$ cat config.mk
export PLATFORM = ihp-sg13g2
export DESIGN_NAME = qkv_feed_scheduler_flat
export DESIGN_NICKNAME = d
export VERILOG_FILES = /design/src/rtl/qkv_feed_scheduler_if.sv /design/src/rtl/qkv_feed_scheduler.sv /design/src/flat_wrapper.sv
export SDC_FILE = /design/constraint.sdc
export NUM_CORES = 1
export LEC_CHECK = 0
export ABC_AREA = 1
export BUFFER_PORTS_ARGS = -buffer_cell sg13g2_buf_2
export CAP_MARGIN = 20
export CORE_MARGIN = 25
export CORE_UTILIZATION = 59
export DETAILED_ROUTE_END_ITERATION = 10
export MAX_ROUTING_LAYER = Metal4
export PLACE_DENSITY = 0.95
export SLEW_MARGIN = 20
export SYNTH_ARGS = -nofsm -noshare
export SYNTH_HDL_FRONTEND = slang
export SYNTH_SLANG_ARGS = --single-unit
$ cat constraint.sdc
create_clock -name clk -period 2.7 [get_ports clk]
set_input_delay 0.27 -clock clk [delete_from_list [all_inputs] [get_ports clk]]
set_output_delay 0.27 -clock clk [all_outputs]
set_load 0.05 [all_outputs]
$ cat src/rtl/qkv_feed_scheduler_if.sv
// rtl/qkv_feed_scheduler_if.sv - Q/K/V memory read ports and Q/K/V downstream streams
// master: scheduler side; slave: memories plus dot-product side.
interface qkv_feed_scheduler_if #(
  parameter int QA_W   = 3,
  parameter int KA_W   = 3,
  parameter int DATA_W = 32
);
  logic              q_rd_en;
  logic [QA_W-1:0]   q_rd_addr;
  logic [DATA_W-1:0] q_rd_data;
  logic              k_rd_en;
  logic [KA_W-1:0]   k_rd_addr;
  logic [DATA_W-1:0] k_rd_data;
  logic              v_rd_en;
  logic [KA_W-1:0]   v_rd_addr;
  logic [DATA_W-1:0] v_rd_data;

  logic              Q_vld_out;
  logic              Q_rdy_in;
  logic [DATA_W-1:0] q_out;
  logic              K_vld_out;
  logic              K_rdy_in;
  logic [DATA_W-1:0] k_out;
  logic              V_vld_out;
  logic              V_rdy_in;
  logic [DATA_W-1:0] v_out;

  modport master (
    output q_rd_en, q_rd_addr, k_rd_en, k_rd_addr, v_rd_en, v_rd_addr,
    input  q_rd_data, k_rd_data, v_rd_data,
    output Q_vld_out, q_out, K_vld_out, k_out, V_vld_out, v_out,
    input  Q_rdy_in, K_rdy_in, V_rdy_in
  );

  modport slave (
    input  q_rd_en, q_rd_addr, k_rd_en, k_rd_addr, v_rd_en, v_rd_addr,
    output q_rd_data, k_rd_data, v_rd_data,
    input  Q_vld_out, q_out, K_vld_out, k_out, V_vld_out, v_out,
    output Q_rdy_in, K_rdy_in, V_rdy_in
  );
endinterface

$ cat src/rtl/qkv_feed_scheduler.sv
// rtl/qkv_feed_scheduler.sv - Feeds one attention tile (Q row, then SEQ_LEN K/V pairs per row) to the dot product
// Optional QKV_SCHED_PERF_EN adds stall_cycles/bubble_cycles counters.
`ifndef MAX_SEQ_LENGTH
`define MAX_SEQ_LENGTH 8
`endif

module qkv_feed_scheduler #(
  parameter int SEQ_LEN = `MAX_SEQ_LENGTH,
  parameter int MAX_Q   = `MAX_SEQ_LENGTH,
  parameter int DATA_W  = 32,
  parameter int QA_W    = $clog2(MAX_Q),
  parameter int KA_W    = $clog2(SEQ_LEN)
) (
  input  logic                clk,
  input  logic                rst,
  input  logic                start,
  input  logic [QA_W:0]       num_q_rows,
  output logic                busy,
  output logic                done,
`ifdef QKV_SCHED_PERF_EN
  output logic [31:0]         stall_cycles,
  output logic [31:0]         bubble_cycles,
`endif
  qkv_feed_scheduler_if.master bus
);

  typedef enum logic [1:0] {IDLE, RUN, DONE} state_t;

  localparam logic [KA_W:0] SEQ_CNT  = (KA_W+1)'(SEQ_LEN);
  localparam logic [KA_W:0] SEQ_LAST = (KA_W+1)'(SEQ_LEN - 1);

  state_t state;
  state_t state_nxt;

  logic [QA_W:0]     num_q;
  logic [QA_W:0]     q_issue;
  logic [QA_W:0]     rows_done;
  logic [KA_W:0]     kv_issue;
  logic [KA_W:0]     v_accept;

  logic              q_inflight;
  logic              q_full;
  logic [DATA_W-1:0] q_buf;

  // K and V reads are always issued together, so one in-flight flag serves both FIFOs
  logic              kv_inflight;
  logic [DATA_W-1:0] k_mem [2];
  logic [DATA_W-1:0] v_mem [2];
  logic              k_wp, k_rp, v_wp, v_rp;
  logic [1:0]        k_cnt, v_cnt;

  logic              run;
  logic              start_tile;
  logic              q_fire, k_fire, v_fire;
  logic [2:0]        k_level, v_level;
  logic              q_issue_ok;
  logic              kv_issue_ok;
  logic              last_accept;

  assign run        = (state == RUN);
  assign start_tile = (state == IDLE) && start;
  assign q_fire     = q_full && bus.Q_rdy_in;
  assign k_fire     = (k_cnt != 2'd0) && bus.K_rdy_in;
  assign v_fire     = (v_cnt != 2'd0) && bus.V_rdy_in;

  // Credit the entry leaving this cycle so a full-rate stream keeps one pair in flight
  assign k_level = {1'b0, k_cnt} + {2'b0, kv_inflight} - {2'b0, k_fire};
  assign v_level = {1'b0, v_cnt} + {2'b0, kv_inflight} - {2'b0, v_fire};

  assign q_issue_ok = run && !q_full && !q_inflight && (q_issue < num_q) &&
                      ((q_issue == '0) || (kv_issue == SEQ_CNT));

  assign kv_issue_ok = run && (q_issue != '0) && (kv_issue < SEQ_CNT) &&
                       (k_level < 3'd2) && (v_level < 3'd2);

  assign last_accept = v_fire && (v_accept == SEQ_LAST) && (rows_done == num_q - 1'b1);

  always_ff @(posedge clk) begin
    if (rst) begin
      state <= IDLE;
    end else begin
      state <= state_nxt;
    end
  end

  always_comb begin
    state_nxt = state;
    case (state)
      IDLE: begin
        if (start) begin
          state_nxt = (num_q_rows == '0) ? DONE : RUN;
        end
      end
      RUN: begin
        if (last_accept) begin
          state_nxt = DONE;
        end
      end
      DONE:    state_nxt = IDLE;
      default: state_nxt = IDLE;
    endcase
  end

  always_comb begin
    busy          = (state != IDLE);
    done          = (state == DONE);
    bus.q_rd_en   = q_issue_ok;
    bus.q_rd_addr = q_issue[QA_W-1:0];
    bus.k_rd_en   = kv_issue_ok;
    bus.k_rd_addr = kv_issue[KA_W-1:0];
    bus.v_rd_en   = kv_issue_ok;
    bus.v_rd_addr = kv_issue[KA_W-1:0];
    bus.Q_vld_out = q_full;
    bus.q_out     = q_buf;
    bus.K_vld_out = (k_cnt != 2'd0);
    bus.k_out     = k_mem[k_rp];
    bus.V_vld_out = (v_cnt != 2'd0);
    bus.v_out     = v_mem[v_rp];
  end

  always_ff @(posedge clk) begin
    if (rst) begin
      num_q       <= '0;
      q_issue     <= '0;
      rows_done   <= '0;
      kv_issue    <= '0;
      v_accept    <= '0;
      q_inflight  <= 1'b0;
      q_full      <= 1'b0;
      q_buf       <= '0;
      kv_inflight <= 1'b0;
      k_mem[0]    <= '0;
      k_mem[1]    <= '0;
      v_mem[0]    <= '0;
      v_mem[1]    <= '0;
      k_wp        <= 1'b0;
      k_rp        <= 1'b0;
      v_wp        <= 1'b0;
      v_rp        <= 1'b0;
      k_cnt       <= 2'd0;
      v_cnt       <= 2'd0;
    end else if (start_tile) begin
      // Leftovers from a tile whose last V beat its Q/K are dropped here
      num_q       <= num_q_rows;
      q_issue     <= '0;
      rows_done   <= '0;
      kv_issue    <= '0;
      v_accept    <= '0;
      q_inflight  <= 1'b0;
      q_full      <= 1'b0;
      kv_inflight <= 1'b0;
      k_wp        <= 1'b0;
      k_rp        <= 1'b0;
      v_wp        <= 1'b0;
      v_rp        <= 1'b0;
      k_cnt       <= 2'd0;
      v_cnt       <= 2'd0;
    end else begin
      q_inflight  <= q_issue_ok;
      kv_inflight <= kv_issue_ok;

      if (q_issue_ok) begin
        q_issue  <= q_issue + 1'b1;
        kv_issue <= '0;
      end else if (kv_issue_ok) begin
        kv_issue <= kv_issue + 1'b1;
      end

      if (q_inflight) begin
        q_buf  <= bus.q_rd_data;
        q_full <= 1'b1;
      end else if (q_fire) begin
        q_full <= 1'b0;
      end

      if (kv_inflight) begin
        k_mem[k_wp] <= bus.k_rd_data;
        v_mem[v_wp] <= bus.v_rd_data;
        k_wp        <= ~k_wp;
        v_wp        <= ~v_wp;
      end
      if (k_fire) begin
        k_rp <= ~k_rp;
      end
      if (v_fire) begin
        v_rp <= ~v_rp;
      end
      k_cnt <= k_cnt + {1'b0, kv_inflight} - {1'b0, k_fire};
      v_cnt <= v_cnt + {1'b0, kv_inflight} - {1'b0, v_fire};

      if (run && v_fire) begin
        if (v_accept == SEQ_LAST) begin
          v_accept  <= '0;
          rows_done <= rows_done + 1'b1;
        end else begin
          v_accept <= v_accept + 1'b1;
        end
      end
    end
  end

`ifdef QKV_SCHED_PERF_EN
  always_ff @(posedge clk) begin
    if (rst || start_tile) begin
      stall_cycles  <= '0;
      bubble_cycles <= '0;
    end else if (run) begin
      if ((q_full && !bus.Q_rdy_in) ||
          ((k_cnt != 2'd0) && !bus.K_rdy_in) ||
          ((v_cnt != 2'd0) && !bus.V_rdy_in)) begin
        stall_cycles <= stall_cycles + 32'd1;
      end
      if ((k_cnt == 2'd0) && ((kv_issue < SEQ_CNT) || kv_inflight)) begin
        bubble_cycles <= bubble_cycles + 32'd1;
      end
    end
  end
`endif

endmodule

$ cat src/flat_wrapper.sv
// flat-port wrapper written by rule: the top's interface ports become plain ports
module qkv_feed_scheduler_flat 
#(
  parameter int SEQ_LEN = `MAX_SEQ_LENGTH,
  parameter int MAX_Q   = `MAX_SEQ_LENGTH,
  parameter int DATA_W  = 32,
  parameter int QA_W    = $clog2(MAX_Q),
  parameter int KA_W    = $clog2(SEQ_LEN)
)
  (clk, rst, start, num_q_rows, busy, done, bus_q_rd_en, bus_q_rd_addr, bus_k_rd_en, bus_k_rd_addr, bus_v_rd_en, bus_v_rd_addr, bus_q_rd_data, bus_k_rd_data, bus_v_rd_data, bus_Q_vld_out, bus_q_out, bus_K_vld_out, bus_k_out, bus_V_vld_out, bus_v_out, bus_Q_rdy_in, bus_K_rdy_in, bus_V_rdy_in);
  qkv_feed_scheduler_if #(.QA_W(QA_W), .KA_W(KA_W), .DATA_W(DATA_W)) bus_i ();
  input  logic clk;
  input  logic rst;
  input  logic start;
  input  logic [QA_W:0] num_q_rows;
  output logic busy;
  output logic done;
  output wire logic [$bits(bus_i.q_rd_en)-1:0] bus_q_rd_en;
  output wire logic [$bits(bus_i.q_rd_addr)-1:0] bus_q_rd_addr;
  output wire logic [$bits(bus_i.k_rd_en)-1:0] bus_k_rd_en;
  output wire logic [$bits(bus_i.k_rd_addr)-1:0] bus_k_rd_addr;
  output wire logic [$bits(bus_i.v_rd_en)-1:0] bus_v_rd_en;
  output wire logic [$bits(bus_i.v_rd_addr)-1:0] bus_v_rd_addr;
  input wire logic [$bits(bus_i.q_rd_data)-1:0] bus_q_rd_data;
  input wire logic [$bits(bus_i.k_rd_data)-1:0] bus_k_rd_data;
  input wire logic [$bits(bus_i.v_rd_data)-1:0] bus_v_rd_data;
  output wire logic [$bits(bus_i.Q_vld_out)-1:0] bus_Q_vld_out;
  output wire logic [$bits(bus_i.q_out)-1:0] bus_q_out;
  output wire logic [$bits(bus_i.K_vld_out)-1:0] bus_K_vld_out;
  output wire logic [$bits(bus_i.k_out)-1:0] bus_k_out;
  output wire logic [$bits(bus_i.V_vld_out)-1:0] bus_V_vld_out;
  output wire logic [$bits(bus_i.v_out)-1:0] bus_v_out;
  input wire logic [$bits(bus_i.Q_rdy_in)-1:0] bus_Q_rdy_in;
  input wire logic [$bits(bus_i.K_rdy_in)-1:0] bus_K_rdy_in;
  input wire logic [$bits(bus_i.V_rdy_in)-1:0] bus_V_rdy_in;
  assign bus_q_rd_en = bus_i.q_rd_en;
  assign bus_q_rd_addr = bus_i.q_rd_addr;
  assign bus_k_rd_en = bus_i.k_rd_en;
  assign bus_k_rd_addr = bus_i.k_rd_addr;
  assign bus_v_rd_en = bus_i.v_rd_en;
  assign bus_v_rd_addr = bus_i.v_rd_addr;
  assign bus_i.q_rd_data = bus_q_rd_data;
  assign bus_i.k_rd_data = bus_k_rd_data;
  assign bus_i.v_rd_data = bus_v_rd_data;
  assign bus_Q_vld_out = bus_i.Q_vld_out;
  assign bus_q_out = bus_i.q_out;
  assign bus_K_vld_out = bus_i.K_vld_out;
  assign bus_k_out = bus_i.k_out;
  assign bus_V_vld_out = bus_i.V_vld_out;
  assign bus_v_out = bus_i.v_out;
  assign bus_i.Q_rdy_in = bus_Q_rdy_in;
  assign bus_i.K_rdy_in = bus_K_rdy_in;
  assign bus_i.V_rdy_in = bus_V_rdy_in;
  qkv_feed_scheduler #(.SEQ_LEN(SEQ_LEN), .MAX_Q(MAX_Q), .DATA_W(DATA_W), .QA_W(QA_W), .KA_W(KA_W)) u_core (.clk(clk), .rst(rst), .start(start), .num_q_rows(num_q_rows), .busy(busy), .done(done), .bus(bus_i));
endmodule
$ cat ihp-sg13g2_excerpts/config.mk
# From ihp-sg13g2/config.mk (excerpt)
# The design's config.mk overrides what is set with ?=.
export DONT_USE_CELLS += \
sg13g2_lgcp_1 \
sg13g2_sighold \
sg13g2_slgcp_1 \
sg13g2_dfrbp_2
export IO_PLACER_V ?= Metal2
export IO_PLACER_H ?= Metal3
export MIN_ROUTING_LAYER    ?= Metal2
export MAX_ROUTING_LAYER    ?= Metal5
$ cat ihp-sg13g2_excerpts/tech.lef
# From ihp-sg13g2/lef/sg13g2_tech.lef (excerpt)
LAYER Metal1
  TYPE ROUTING ;
  DIRECTION HORIZONTAL ;
  PITCH 0.42 ;
  WIDTH 0.16 ;
END Metal1
LAYER Metal2
  TYPE ROUTING ;
  DIRECTION VERTICAL ;
  PITCH 0.48 ;
  WIDTH 0.20 ;
END Metal2
LAYER Metal3
  TYPE ROUTING ;
  DIRECTION HORIZONTAL ;
  PITCH 0.42 ;
  WIDTH 0.20 ;
END Metal3
LAYER Metal4
  TYPE ROUTING ;
  DIRECTION VERTICAL ;
  PITCH 0.48 ;
  WIDTH 0.20 ;
END Metal4
LAYER Metal5
  TYPE ROUTING ;
  DIRECTION HORIZONTAL ;
  PITCH 0.42 ;
  WIDTH 0.20 ;
END Metal5
# From ihp-sg13g2/lef/sg13g2_stdcell.lef (excerpt)
SITE CoreSite
  CLASS CORE ;
  SIZE 0.48 BY 3.78 ;
END CoreSite
$ cat ihp-sg13g2_excerpts/setRC.tcl
# From ihp-sg13g2/setRC.tcl (excerpt)
# kohm/um and pF/um, for estimates until the routed wires are extracted.
set_layer_rc -layer Metal2 -resistance 2.53519E-03 -capacitance 1.69121E-04
set_layer_rc -layer Metal3 -resistance 1.54329E-03 -capacitance 1.82832E-04
set_layer_rc -layer Metal4 -resistance 6.31424E-04 -capacitance 1.66454E-04
set_layer_rc -layer Metal5 -resistance 6.84051E-04 -capacitance 8.57431E-05
set_wire_rc -signal -resistance 2.07259E-03 -capacitance 1.73072E-04
set_wire_rc -clock -resistance 2.48603E-03 -capacitance 1.44812E-04
$ cat ihp-sg13g2_excerpts/cells.lib
/* Excerpt of the cell library that the flow read, with its values unchanged. It holds, for a
   selection of cell families, the type with the most instances after synthesis of run 1. It also
   covers part of the worst setup path after layout of run 1. Some of that path's arcs have their
   delay table, with only the index points near the path's slews and loads. Further tables are
   examples, with their first few index points only. Everything else is left out. */
/* ihp-sg13g2/lib/sg13g2_stdcell_typ_1p20V_25C.lib */
library (sg13g2_stdcell_typ_1p20V_25C) {
  delay_model : table_lookup;
  capacitive_load_unit (1,pf);
  leakage_power_unit : "1pW";
  time_unit : "1ns";
  voltage_unit : "1V";
  nom_temperature : 25;
  nom_voltage : 1.2;
  operating_conditions (sg13g2_stdcell_typ_1p20V_25C) {
    process : 1;
    temperature : 25;
    voltage : 1.2;
  }
  lu_table_template (TIMING_DELAY_7x7ds1) {
    variable_1 : input_net_transition;
    variable_2 : total_output_net_capacitance;
  }
  power_lut_template (passive_POWER_7x1ds1) {
    variable_1 : input_transition_time;
  }
  cell (sg13g2_buf_1) {
    area : 7.2576;
    pin (X) {
      direction : "output";
      function : "A";
      max_capacitance : 0.3;
      timing () {
        related_pin : "A";
        timing_sense : positive_unate;
        timing_type : combinational;
        cell_rise (TIMING_DELAY_7x7ds1) {
          index_1 ("0.0186, 0.0966, 0.174, 0.3294");
          index_2 ("0.0234, 0.039, 0.0648");
          values ( \
            "0.115315, 0.158891, 0.230819", \
            "0.149228, 0.192875, 0.26469", \
            "0.170779, 0.214343, 0.286279", \
            "0.202704, 0.246186, 0.317797" \
          );
        }
      }
    }
    pin (A) {
      direction : "input";
      capacitance : 0.00226339;
    }
  }
  cell (sg13g2_dfrbpq_1) {
    area : 48.9888;
    cell_leakage_power : 510.516;
    pin (Q) {
      direction : "output";
      function : "IQ";
      max_capacitance : 0.3;
      timing () {
        related_pin : "CLK";
        timing_sense : non_unate;
        timing_type : rising_edge;
        cell_fall (TIMING_DELAY_7x7ds1) {
          index_1 ("0.0186, 0.0966, 0.174");
          index_2 ("0.001, 0.0234");
          values ( \
            "0.154285, 0.209118", \
            "0.191894, 0.246853", \
            "0.217177, 0.272107" \
          );
        }
      }
    }
    pin (CLK) {
      direction : "input";
      capacitance : 0.00276968;
      internal_power () {
        rise_power (passive_POWER_7x1ds1) {
          index_1 ("0.0186, 0.0966");
          values ( \
            "0.0110468, 0.0106605" \
          );
        }
      }
    }
    pin (D) {
      direction : "input";
      capacitance : 0.00141962;
    }
    pin (RESET_B) {
      direction : "input";
      capacitance : 0.00508666;
    }
    ff (IQ,IQN) {
      clear : "RESET_B'";
      clocked_on : "CLK";
      next_state : "D";
    }
  }
  cell (sg13g2_inv_1) {
    area : 5.4432;
    cell_leakage_power : 63.0032;
    pin (Y) {
      direction : "output";
      function : "!(A)";
      max_capacitance : 0.3;
    }
    pin (A) {
      direction : "input";
      capacitance : 0.00286745;
    }
  }
  cell (sg13g2_inv_4) {
    area : 10.8864;
    pin (Y) {
      direction : "output";
      function : "!(A)";
      max_capacitance : 1.2;
      timing () {
        related_pin : "A";
        timing_sense : negative_unate;
        timing_type : combinational;
        cell_rise (TIMING_DELAY_7x7ds1) {
          index_1 ("0.0186, 0.0966");
          index_2 ("0.001, 0.0936, 0.156");
          values ( \
            "0.01671, 0.0844096, 0.127816", \
            "0.031066, 0.126824, 0.17191" \
          );
        }
      }
    }
    pin (A) {
      direction : "input";
      capacitance : 0.0112211;
    }
  }
  cell (sg13g2_mux2_1) {
    area : 18.144;
    cell_leakage_power : 246.339;
    pin (X) {
      direction : "output";
      function : "(!S*A0)+(S*A1)";
      max_capacitance : 0.3;
    }
    pin (A0) {
      direction : "input";
      capacitance : 0.00278055;
    }
    pin (A1) {
      direction : "input";
      capacitance : 0.00288461;
    }
    pin (S) {
      direction : "input";
      capacitance : 0.00505031;
    }
  }
  cell (sg13g2_nand2_1) {
    area : 7.2576;
    cell_leakage_power : 81.2456;
    pin (Y) {
      direction : "output";
      function : "!(A*B)";
      max_capacitance : 0.3;
    }
    pin (A) {
      direction : "input";
      capacitance : 0.00288593;
    }
    pin (B) {
      direction : "input";
      capacitance : 0.00297812;
    }
  }
  cell (sg13g2_nor3_2) {
    area : 16.3296;
    pin (Y) {
      direction : "output";
      function : "!(A+B+C)";
      max_capacitance : 0.6;
      timing () {
        related_pin : "C";
        timing_sense : negative_unate;
        timing_type : combinational;
        cell_fall (TIMING_DELAY_7x7ds1) {
          index_1 ("0.0966, 0.174, 0.3294");
          index_2 ("0.001, 0.0468, 0.078");
          values ( \
            "0.0433905, 0.121461, 0.158881", \
            "0.0543906, 0.156197, 0.200116", \
            "0.0677191, 0.208145, 0.264289" \
          );
        }
      }
    }
    pin (A) {
      direction : "input";
      capacitance : 0.00575969;
    }
    pin (B) {
      direction : "input";
      capacitance : 0.0057518;
    }
    pin (C) {
      direction : "input";
      capacitance : 0.00557185;
    }
  }
  cell (sg13g2_o21ai_1) {
    area : 9.072;
    cell_leakage_power : 126.64;
    pin (Y) {
      direction : "output";
      function : "!((A1+A2)*B1)";
      max_capacitance : 0.3;
    }
    pin (A1) {
      direction : "input";
      capacitance : 0.00337155;
    }
    pin (A2) {
      direction : "input";
      capacitance : 0.0033406;
    }
    pin (B1) {
      direction : "input";
      capacitance : 0.00320963;
    }
  }
}
## Use of the excerpt's cells after synthesis of run 1

Cells by type:

| cell | number | area of all instances (um^2) |
|---|---|---|
| dfrbpq_1 | 195 | 9552.8 |
| o21ai_1 | 172 | 1560.4 |
| inv_1 | 124 | 675.0 |
| nand2_1 | 109 | 791.1 |
| mux2_1 | 64 | 1161.2 |
| buf_1 | 30 | 217.7 |
| nor3_2 | 2 | 32.7 |
| inv_4 | 2 | 21.8 |
| other types (22) | 246 | 2810.5 |
| all cells | 944 | 16823.1 |

## Worst setup path after layout of run 1, arc by arc

Extracted parasitics: loads include the wires, and delays are computed at the effective capacitance, not at the whole load.

- Kind: flip-flop to flip-flop
- Clock arrival at the launching flip-flop: 0.3798 ns

Arcs:

| cell | arc | edge in and out | input wire delay (ns) | input transition (ns) | load capacitance (pF) | arc delay (ns) | output arrival (ns) |
|---|---|---|---|---|---|---|---|
| dfrbpq_1 | CLK to Q | rise to fall | 0.0000 | 0.0319 | 0.0163 | 0.1981 | 0.5779 |
| inv_2 | A to Y | fall to rise | 0.0001 | 0.0580 | 0.0150 | 0.0501 | 0.6282 |
| nand2_2 | A to Y | rise to fall | 0.0001 | 0.0430 | 0.0149 | 0.0668 | 0.6951 |
| nor2b_2 | A to Y | fall to rise | 0.0001 | 0.0578 | 0.0183 | 0.0952 | 0.7904 |
| nor2_2 | B to Y | rise to fall | 0.0002 | 0.0947 | 0.0364 | 0.1043 | 0.8948 |
| inv_4 | A to Y | fall to rise | 0.0005 | 0.0779 | 0.0238 | 0.0494 | 0.9446 |
| buf_1 | A to X | rise to rise | 0.0003 | 0.0402 | 0.0355 | 0.1584 | 1.1034 |
| nor3_2 | C to Y | rise to fall | 0.0004 | 0.1502 | 0.0142 | 0.0781 | 1.1819 |
| nor2_2 | B to Y | fall to rise | 0.0001 | 0.0524 | 0.0252 | 0.1193 | 1.3013 |
| buf_1 | A to X | rise to rise | 0.0003 | 0.1201 | 0.0322 | 0.1799 | 1.4816 |
| buf_1 | A to X | rise to rise | 0.0007 | 0.1371 | 0.0421 | 0.2123 | 1.6946 |
| buf_1 | A to X | rise to rise | 0.0007 | 0.1767 | 0.0413 | 0.2210 | 1.9163 |
| nand2_1 | A to Y | rise to fall | 0.0008 | 0.1740 | 0.0128 | 0.1373 | 2.0544 |
| o21ai_1 | B1 to Y | fall to rise | 0.0002 | 0.1086 | 0.0038 | 0.0648 | 2.1194 |

- Arrival time: 2.1195 ns
- Required time: 2.9378 ns
- Path slack: 0.8184 ns

==> results.cfg, run 1 <==
[timing]
finalHoldViolCount = 0
rsz0062_at_grt = false
period_share_pct = 69.69
max_freq_mhz = 531.4
period_needed_ns = 1.882
final-max-slew-violation-count = 0
fin_skew_ns = 0.01288
drv_fanout = 1
max-slew-margin-rel_pct = 86.86
setup_ws_ns = 0.8183
worst_slew_pin_slew_ns = 0.3295
setup_tns_ns = 0
hold_slack_ns = 0.08619
setup_viol = 0

[clocking]
tritoncts = built
post-cts-setup-buffers = 0
cts-root-buf = buf_8
cts_resized = 0
ctsLongestPathBuffers = 3
cts_made_buffers = 49
cts_sinks = 195
htreeDepth = 5
clkLatencyLatePin_ns = 0.38
cts_hold_buf = 0
clk_pin_slew_worst_paths_ns = 0.03

[setup_path]
cp.arrival_ns = 2.12
worstRegToRegCells = 13
crit_chain = inv_2 > nand2_2 > nor2b_2 > nor2_2 > inv_4 > buf_1 > nor3_2 > nor2_2 > buf_1 > buf_1 > buf_1 > nand2_1 > o21ai_1
cpMaxStageDelayCell = buf_1
end_kind = flip-flop
reg2reg_from = u_core.state[0]$_SDFFE_PP0P_
critical_path_class = flip-flop to flip-flop
max_stage_delay_ns = 0.22
crit_top_cell = buf_1
crit_required_ns = 2.94
ff2ff_setup_slack_ns = 0.82
crit_family = buffers and inverters
rr_endpoint = u_core.k_mem[0][13]$_SDFFCE_PN0P_
startpoint_type = flip-flop
cp_max_fo = 8
path_buf_inv = 6

[synthesis]
netlist-cell-type-count = 30
syn_inst = 944
synth_top_area_share_pct = 56.78
synth.largest_area_cell = dfrbpq_1
syn-cell-area_um2 = 16820
yosysWarningCount = 1
seq_area_frac_synth_pct = 56.78
post_synth.cell_area_avg_um2 = 17.82
synth_area_leaders = dfrbpq_1 (57%), o21ai_1 (9.3%), mux2_1 (6.9%)
synth.ff_latch_count = 195

[routing]
metal4_length_um = 1534
route.metal3.wl_um = 15150
vias_per_cell = 5.491
antenna_left = 0
wl_metal2_um = 20730
drt_first_pass_iters = 5
wl_per_cell_um = 26.63
finalWirelength_um = 37420
drc = 0
vias = 7715
drtIter0Drc = 440

[global_routing]
overflow = 0
grt_usage_pct = 14.24
grt_max_degree = 17
grt_util_metal4_pct = 0.3212
antenna_found_initial = 0
metal2_usage_pct = 27.53
grt_pass1_vias = 7859
grt_pass1_wl_um = 56820
busiest_layer = Metal2
gr-usage-metal3_pct = 14.73

[floorplan]
ioPinCount = 219
die_area_um2 = 47900
rows = 44
start_util_pct = 60.21
die_w_um = 218.9
die-height_um = 218.9
coreArea_um2 = 27940
taps = 0

[outcome]
violations = max-fanout violations
outcome = finished with violations

[hold_path]
min_to = u_core.v_mem[1][29]$_SDFFCE_PN0P_
whs_path_depth = 3
worstHoldStart = bus_v_rd_data[29]
hp-class = input pin to flip-flop

[power]
power_leakage_nw = 586.9
p_per_area_nw_per_um2 = 327.1
p_total_mw = 6.941
irDropWorstVdd_mv = 9.472

[final_layout]
insertedDiodeCount = 0
final_layout_size_suffix_gt1_share_pct = 25.55
final_util_pct = 75.95
final_area_um2 = 21220
synthToLayoutAreaGrowth_pct = 26.14
nets = 1510
final_cells = 1405

[placement]
place_area_um2 = 19700
dp_cells = 1353
place.gp.congestion = 0.7409
io_buffers = 218
place_ws_ns = 0.8470
hpwlAfterDp_um = 28140

[job]
cap_violations = 0
-- worst register-to-register path, stage by stage (launching register included) --
cell	delay [ns]
dfrbpq_1	0.20
inv_2	0.05
nand2_2	0.07
nor2b_2	0.10
nor2_2	0.10
inv_4	0.05
buf_1	0.16
nor3_2	0.08
nor2_2	0.12
buf_1	0.18
buf_1	0.21
buf_1	0.22
nand2_1	0.14
o21ai_1	0.06
-- cell usage in the layout (no fill, tap or decap), types with 2 or more instances in the layout --
master / synthesis / layout
buf_2: 7 / 218
nand2_2: 68 / 68
buf_16: 6 / 16
xnor2_1: 7 / 7
nor3_1: 14 / 14
nand4_1: 2 / 2
buf_8: 11 / 33
and2_1: 5 / 5
a21oi_1: 46 / 46
nor2_1: 24 / 24
nor2b_2: 5 / 5
nand2b_1: 4 / 4
tiehi: 1 / 195
buf_1: 30 / 60
inv_1: 124 / 127
nor3_2: 2 / 2
nor2b_1: 4 / 4
o21ai_1: 172 / 172
inv_4: 2 / 2
dfrbpq_1: 195 / 195
nand3_1: 14 / 14
nor2_2: 8 / 8
nand2_1: 109 / 109
inv_2: 7 / 7
mux2_1: 64 / 64
-- cells by family after synthesis --
| family | synth area share, % |
|---|---|
| buf+inv | 10.05 |
| other cells | 0.04314 |
| compound gates | 11.82 |
| mux | 6.903 |
| flops | 56.78 |
| simple gates | 13.71 |
| xor+xnor | 0.6903 |
-- state kept, by name, summed over array words and instances, names as in the netlist, named ones only --
signal,flops
u_core.bus.Q_vld_out,1
u_core.bus.q_out,32
u_core.k_cnt,2
u_core.k_mem,64
u_core.k_rp,1
u_core.k_wp,1
u_core.kv_inflight,1
u_core.kv_issue,4
u_core.num_q,4
u_core.q_inflight,1
u_core.q_issue,4
u_core.rows_done,4
u_core.state,2
u_core.v_accept,4
u_core.v_cnt,2
u_core.v_mem,64
u_core.v_rp,1
u_core.v_wp,1
-- metal layers --
layer | part of all wire [%] | vias up
Metal5 | 0 | -
Metal4 | 4.1 | 0
Metal3 | 40 | 265
Metal2 | 55 | 3543
Metal1 | - | 3907
-- synth_stat cells --
cell	n
tiehi	1
nand2b_1	4
nor4_1	1
nand3_1	14
dfrbpq_1	195
xnor2_1	7
buf_1	30
xor2_1	1
and3_1	1
buf_2	7
o21ai_1	172
nor3_1	14
buf_8	11
nand2_1	109
nand4_1	2
inv_2	7
buf_16	6
a21oi_1	46
mux2_1	64
a22oi_1	1
nor3_2	2
nand2_2	68
inv_4	2
nor2_2	8
buf_4	9
and2_1	5
inv_1	124
nor2b_1	4
nor2b_2	5
nor2_1	24
-- final cells by class --
type / count / area, um^2
tie: 195 / 1415
clock buffer: 49 / 1504
fill: 1064 / 6721
sequential: 195 / 9553
clock inverter: 3 / 16.33
multi-input combinational: 552 / 5572
inverter: 133 / 747.5
timing repair buffer: 278 / 2413
-- worst max path at each step --
stage | startpoint | to | depth (start not counted)
after floorplan | bus_V_rdy_in | bus_v_rd_en | 8
after global routing | u_core.state[0]$_SDFFE_PP0P_ | u_core.k_mem[0][15]$_SDFFCE_PN0P_ | 13
after detailed placement | start | u_core.v_mem[1][24]$_SDFFCE_PN0P_ | 9
final | u_core.state[0]$_SDFFE_PP0P_ | u_core.k_mem[0][13]$_SDFFCE_PN0P_ | 13
after CTS | flip-flop | bus_k_out[17] | 4
after global placement | start | u_core.v_mem[1][23]$_SDFFCE_PN0P_ | 9
-- power by group --
group | total [mW] | switching (mW) | internal [mW]
Sequential | 3.97 | 0.0158 | 3.95
Combinational | 0.316 | 0.218 | 0.0970
Clock | 2.66 | 0.893 | 1.76
Power figures use the tool's default switching activity.
==> run 2: changes to the inputs <==
Settings changed: ABC_AREA 1 to 0, CORE_UTILIZATION 59 to 50, PLACE_DENSITY 0.95 to 0.88.
Clock period 2.7 ns to 1.64 ns, I/O delays scaled along.
==> results.cfg, run 2 <==
[outcome]
outcome = finished with violations
violations = max-fanout violations

[routing]
route.metal3.wl_um = 17870
antenna_left = 0
wl_per_cell_um = 28.21
finalWirelength_um = 42340
metal4_length_um = 1514
drt_first_pass_iters = 4
drtIter0Drc = 409
vias = 8089
drc = 0
vias_per_cell = 5.389
maxUsedRoutingLayer = Metal4
wl_metal2_um = 22960

[floorplan]
die_w_um = 236.0
start_util_pct = 51.43
die_area_um2 = 55670
die-height_um = 236.0
coreArea_um2 = 33620
ioPinCount = 219
taps = 0
rows = 48

[power]
p_per_area_nw_per_um2 = 481.4
clockPowerShare_pct = 38.2
power.switching_mw = 1.784
p_sw_share_pct = 15.58
power_leakage_nw = 814.5
power_frac_seq_pct = 56.7
irDropWorstVdd_mv = 6.285
combPwrFrac_pct = 5.1
p_int_mw = 9.668

[setup_path]
startpoint_type = flip-flop
crit_required_ns = 1.48
cp_max_fo = 6
end_kind = primary output
critical_path_class = flip-flop to primary output
cp.arrival_ns = 1.35

[global_routing]
grt_max_degree = 17
grt_pass1_wl_um = 63330
grt_pass1_vias = 8706
overflow = 0
antenna_found_initial = 0
grt_usage_pct = 13.77

[timing]
max_freq_mhz = 659.4
period_needed_ns = 1.517
setup_viol = 0
period_share_pct = 92.47
worst_slew_pin_slew_ns = 0.3070
max-slew-margin-rel_pct = 87.76
rsz0062_at_grt = false
drv_fanout = 1
setup_tns_ns = 0
finalHoldViolCount = 0
final-max-slew-violation-count = 0
fin_skew_ns = 0.01561

[synthesis]
yosysWarningCount = 1
yosysMostFrequentCell = dfrbpq_1
synth_top_area_share_pct = 55.25
post_synth.cell_area_avg_um2 = 18.71
synth.largest_area_cell = dfrbpq_1
synth_area_leaders = dfrbpq_1 (55%), mux2_1 (14%), nand2_1 (6.0%)
seq_area_frac_synth_pct = 55.25
synth_top_flop_cell = dfrbpq_1
netlist_top_cells_count = dfrbpq_1 (195), nand2_1 (144), mux2_1 (131), nor2b_1 (74)
synth.ff_latch_count = 195
syn_inst = 924
syn-cell-area_um2 = 17290
netlist-cell-type-count = 33

[final_layout]
nets = 1606
final_layout_size_suffix_gt1_share_pct = 18.92
insertedDiodeCount = 0
final_cells = 1501
final_common_cell = buf_2
n_fill_cell = 1387
synthToLayoutAreaGrowth_pct = 37.59
mostFrequentLayoutCells = buf_2 (221), tiehi (195), dfrbpq_1 (194)

[hold_path]
hp-class = input pin to flip-flop

[clocking]
cts_sinks = 195
cts_made_buffers = 49
ctsLongestPathBuffers = 3
tritoncts = built
clk_pin_slew_worst_paths_ns = 0.03
htreeDepth = 5
cts-root-buf = buf_8
clkLatencyLatePin_ns = 0.38

[placement]
dp_cells = 1346
place.gp.congestion = 0.7479
hpwlAfterDp_um = 28870
io_buffers = 218

[job]
cap_violations = 0
[run 2: cell types whose count changed in the layout (fill, tap and decap cells not counted), moves of 7 or more]
cell	previous run	this run
mux2_1	64	131
xnor2_1	7	14
o21ai_1	172	71
inv_1	127	16
nor2b_1	4	74
dlygate4sd3_1	0	101
nand2_1	109	144
nand2_2	68	1
nand2b_1	4	71
buf_1	60	87
inv_2	7	0
nand3_1	14	4
[run 2: power by group through the flow]
stage / combinational [mW] / sequential (mW) / clock, mW
4_1_cts: 0.550 / 6.50 / 4.40
3_3_place_gp: 0.392 / 6.55 / 0
5_1_grt: 0.626 / 6.50 / 4.61
2_1_floorplan: 0.237 / 6.57 / 0
3_5_place_dp: 0.395 / 6.55 / 0
6_report: 0.582 / 6.50 / 4.37
[run 2: timing repair]
item                       4_1_cts  5_1_grt
setup endpoints to repair        1        4
gates resized for setup          0        6
hold buffers                   101        0
hold endpoints to repair       163        0
pin swaps                        1        1
setup buffers                    1        1
[run 2: cell families after synthesis]
kind of cell	count (synthesis)	share of synthesized area [%]
simple gates	356	17.38
flops	195	55.25
mux	131	13.75
compound gates	124	6.716
buf+inv	96	5.100
xor+xnor	21	1.763
other cells	1	0.04198
[run 2: final cells by class]
type                    instances  area [um^2]  share of cell area, %
clock inverters                 3        16.33                0.06864
clock buffers                  49         1504                  6.323
flip-flops and latches        195         9555                  40.16
multi-input cells             632         6851                  28.80
repair buffers                414         4376                  18.40
tie cells                     195         1415                  5.949
inverters                      13        70.76                 0.2975
[run 2: metal layers]
metal	track usage, %	vias to the layer above
Metal2	25.34	3719
Metal5	-	-
Metal4	0.3471	0
Metal3	15.23	208
Metal1	-	4162
[run 2: final timing paths]
kind | from | to | slack (ns) | cells past startpoint
worst min-delay path | bus_K_rdy_in | u_core.k_cnt[0]$_SDFF_PP0_ | 0.07 | 4
worst max-delay path | u_core.kv_inflight$_SDFF_PP0_ | bus_k_rd_en | 0.12 | 6
worst min register to register | u_core.v_accept[3]$_SDFFE_PP0P_ | u_core.v_accept[3]$_SDFFE_PP0P_ | 0.29 | 2
worst max register to register | u_core.state[0]$_SDFFE_PP0P_ | u_core.k_mem[0][6]$_SDFFCE_PN0P_ | 0.23 | 6
[run 2: critical path: stages (launching register included)]
cell and delay (ns):
dfrbpq_1 0.21, buf_1 0.16, nand2_1 0.08, mux2_1 0.14, and2_1 0.14, nor2_2 0.11
buf_4 0.15
[run 2: stage by stage]
| step | power (mW) | util [%] | hold WS (ns) | area, um^2 | setup slack (ns) |
|---|---|---|---|---|---|
| floorplan | 6.804 | - | 0.2524 | 18700 | 0.1897 |
| global placement | 6.945 | 61.21 | 0.2620 | 20580 | 0.2617 |
| detailed placement | 6.950 | 61.21 | 0.2822 | 20580 | 0.2366 |
| CTS | 11.45 | 70.66 | 0.008025 | 23750 | 0.02281 |
| global route | 11.73 | 70.76 | 0.07429 | 23790 | 0.0007029 |
| finish | 11.45 | 70.76 | 0.07428 | 23790 | 0.1235 |
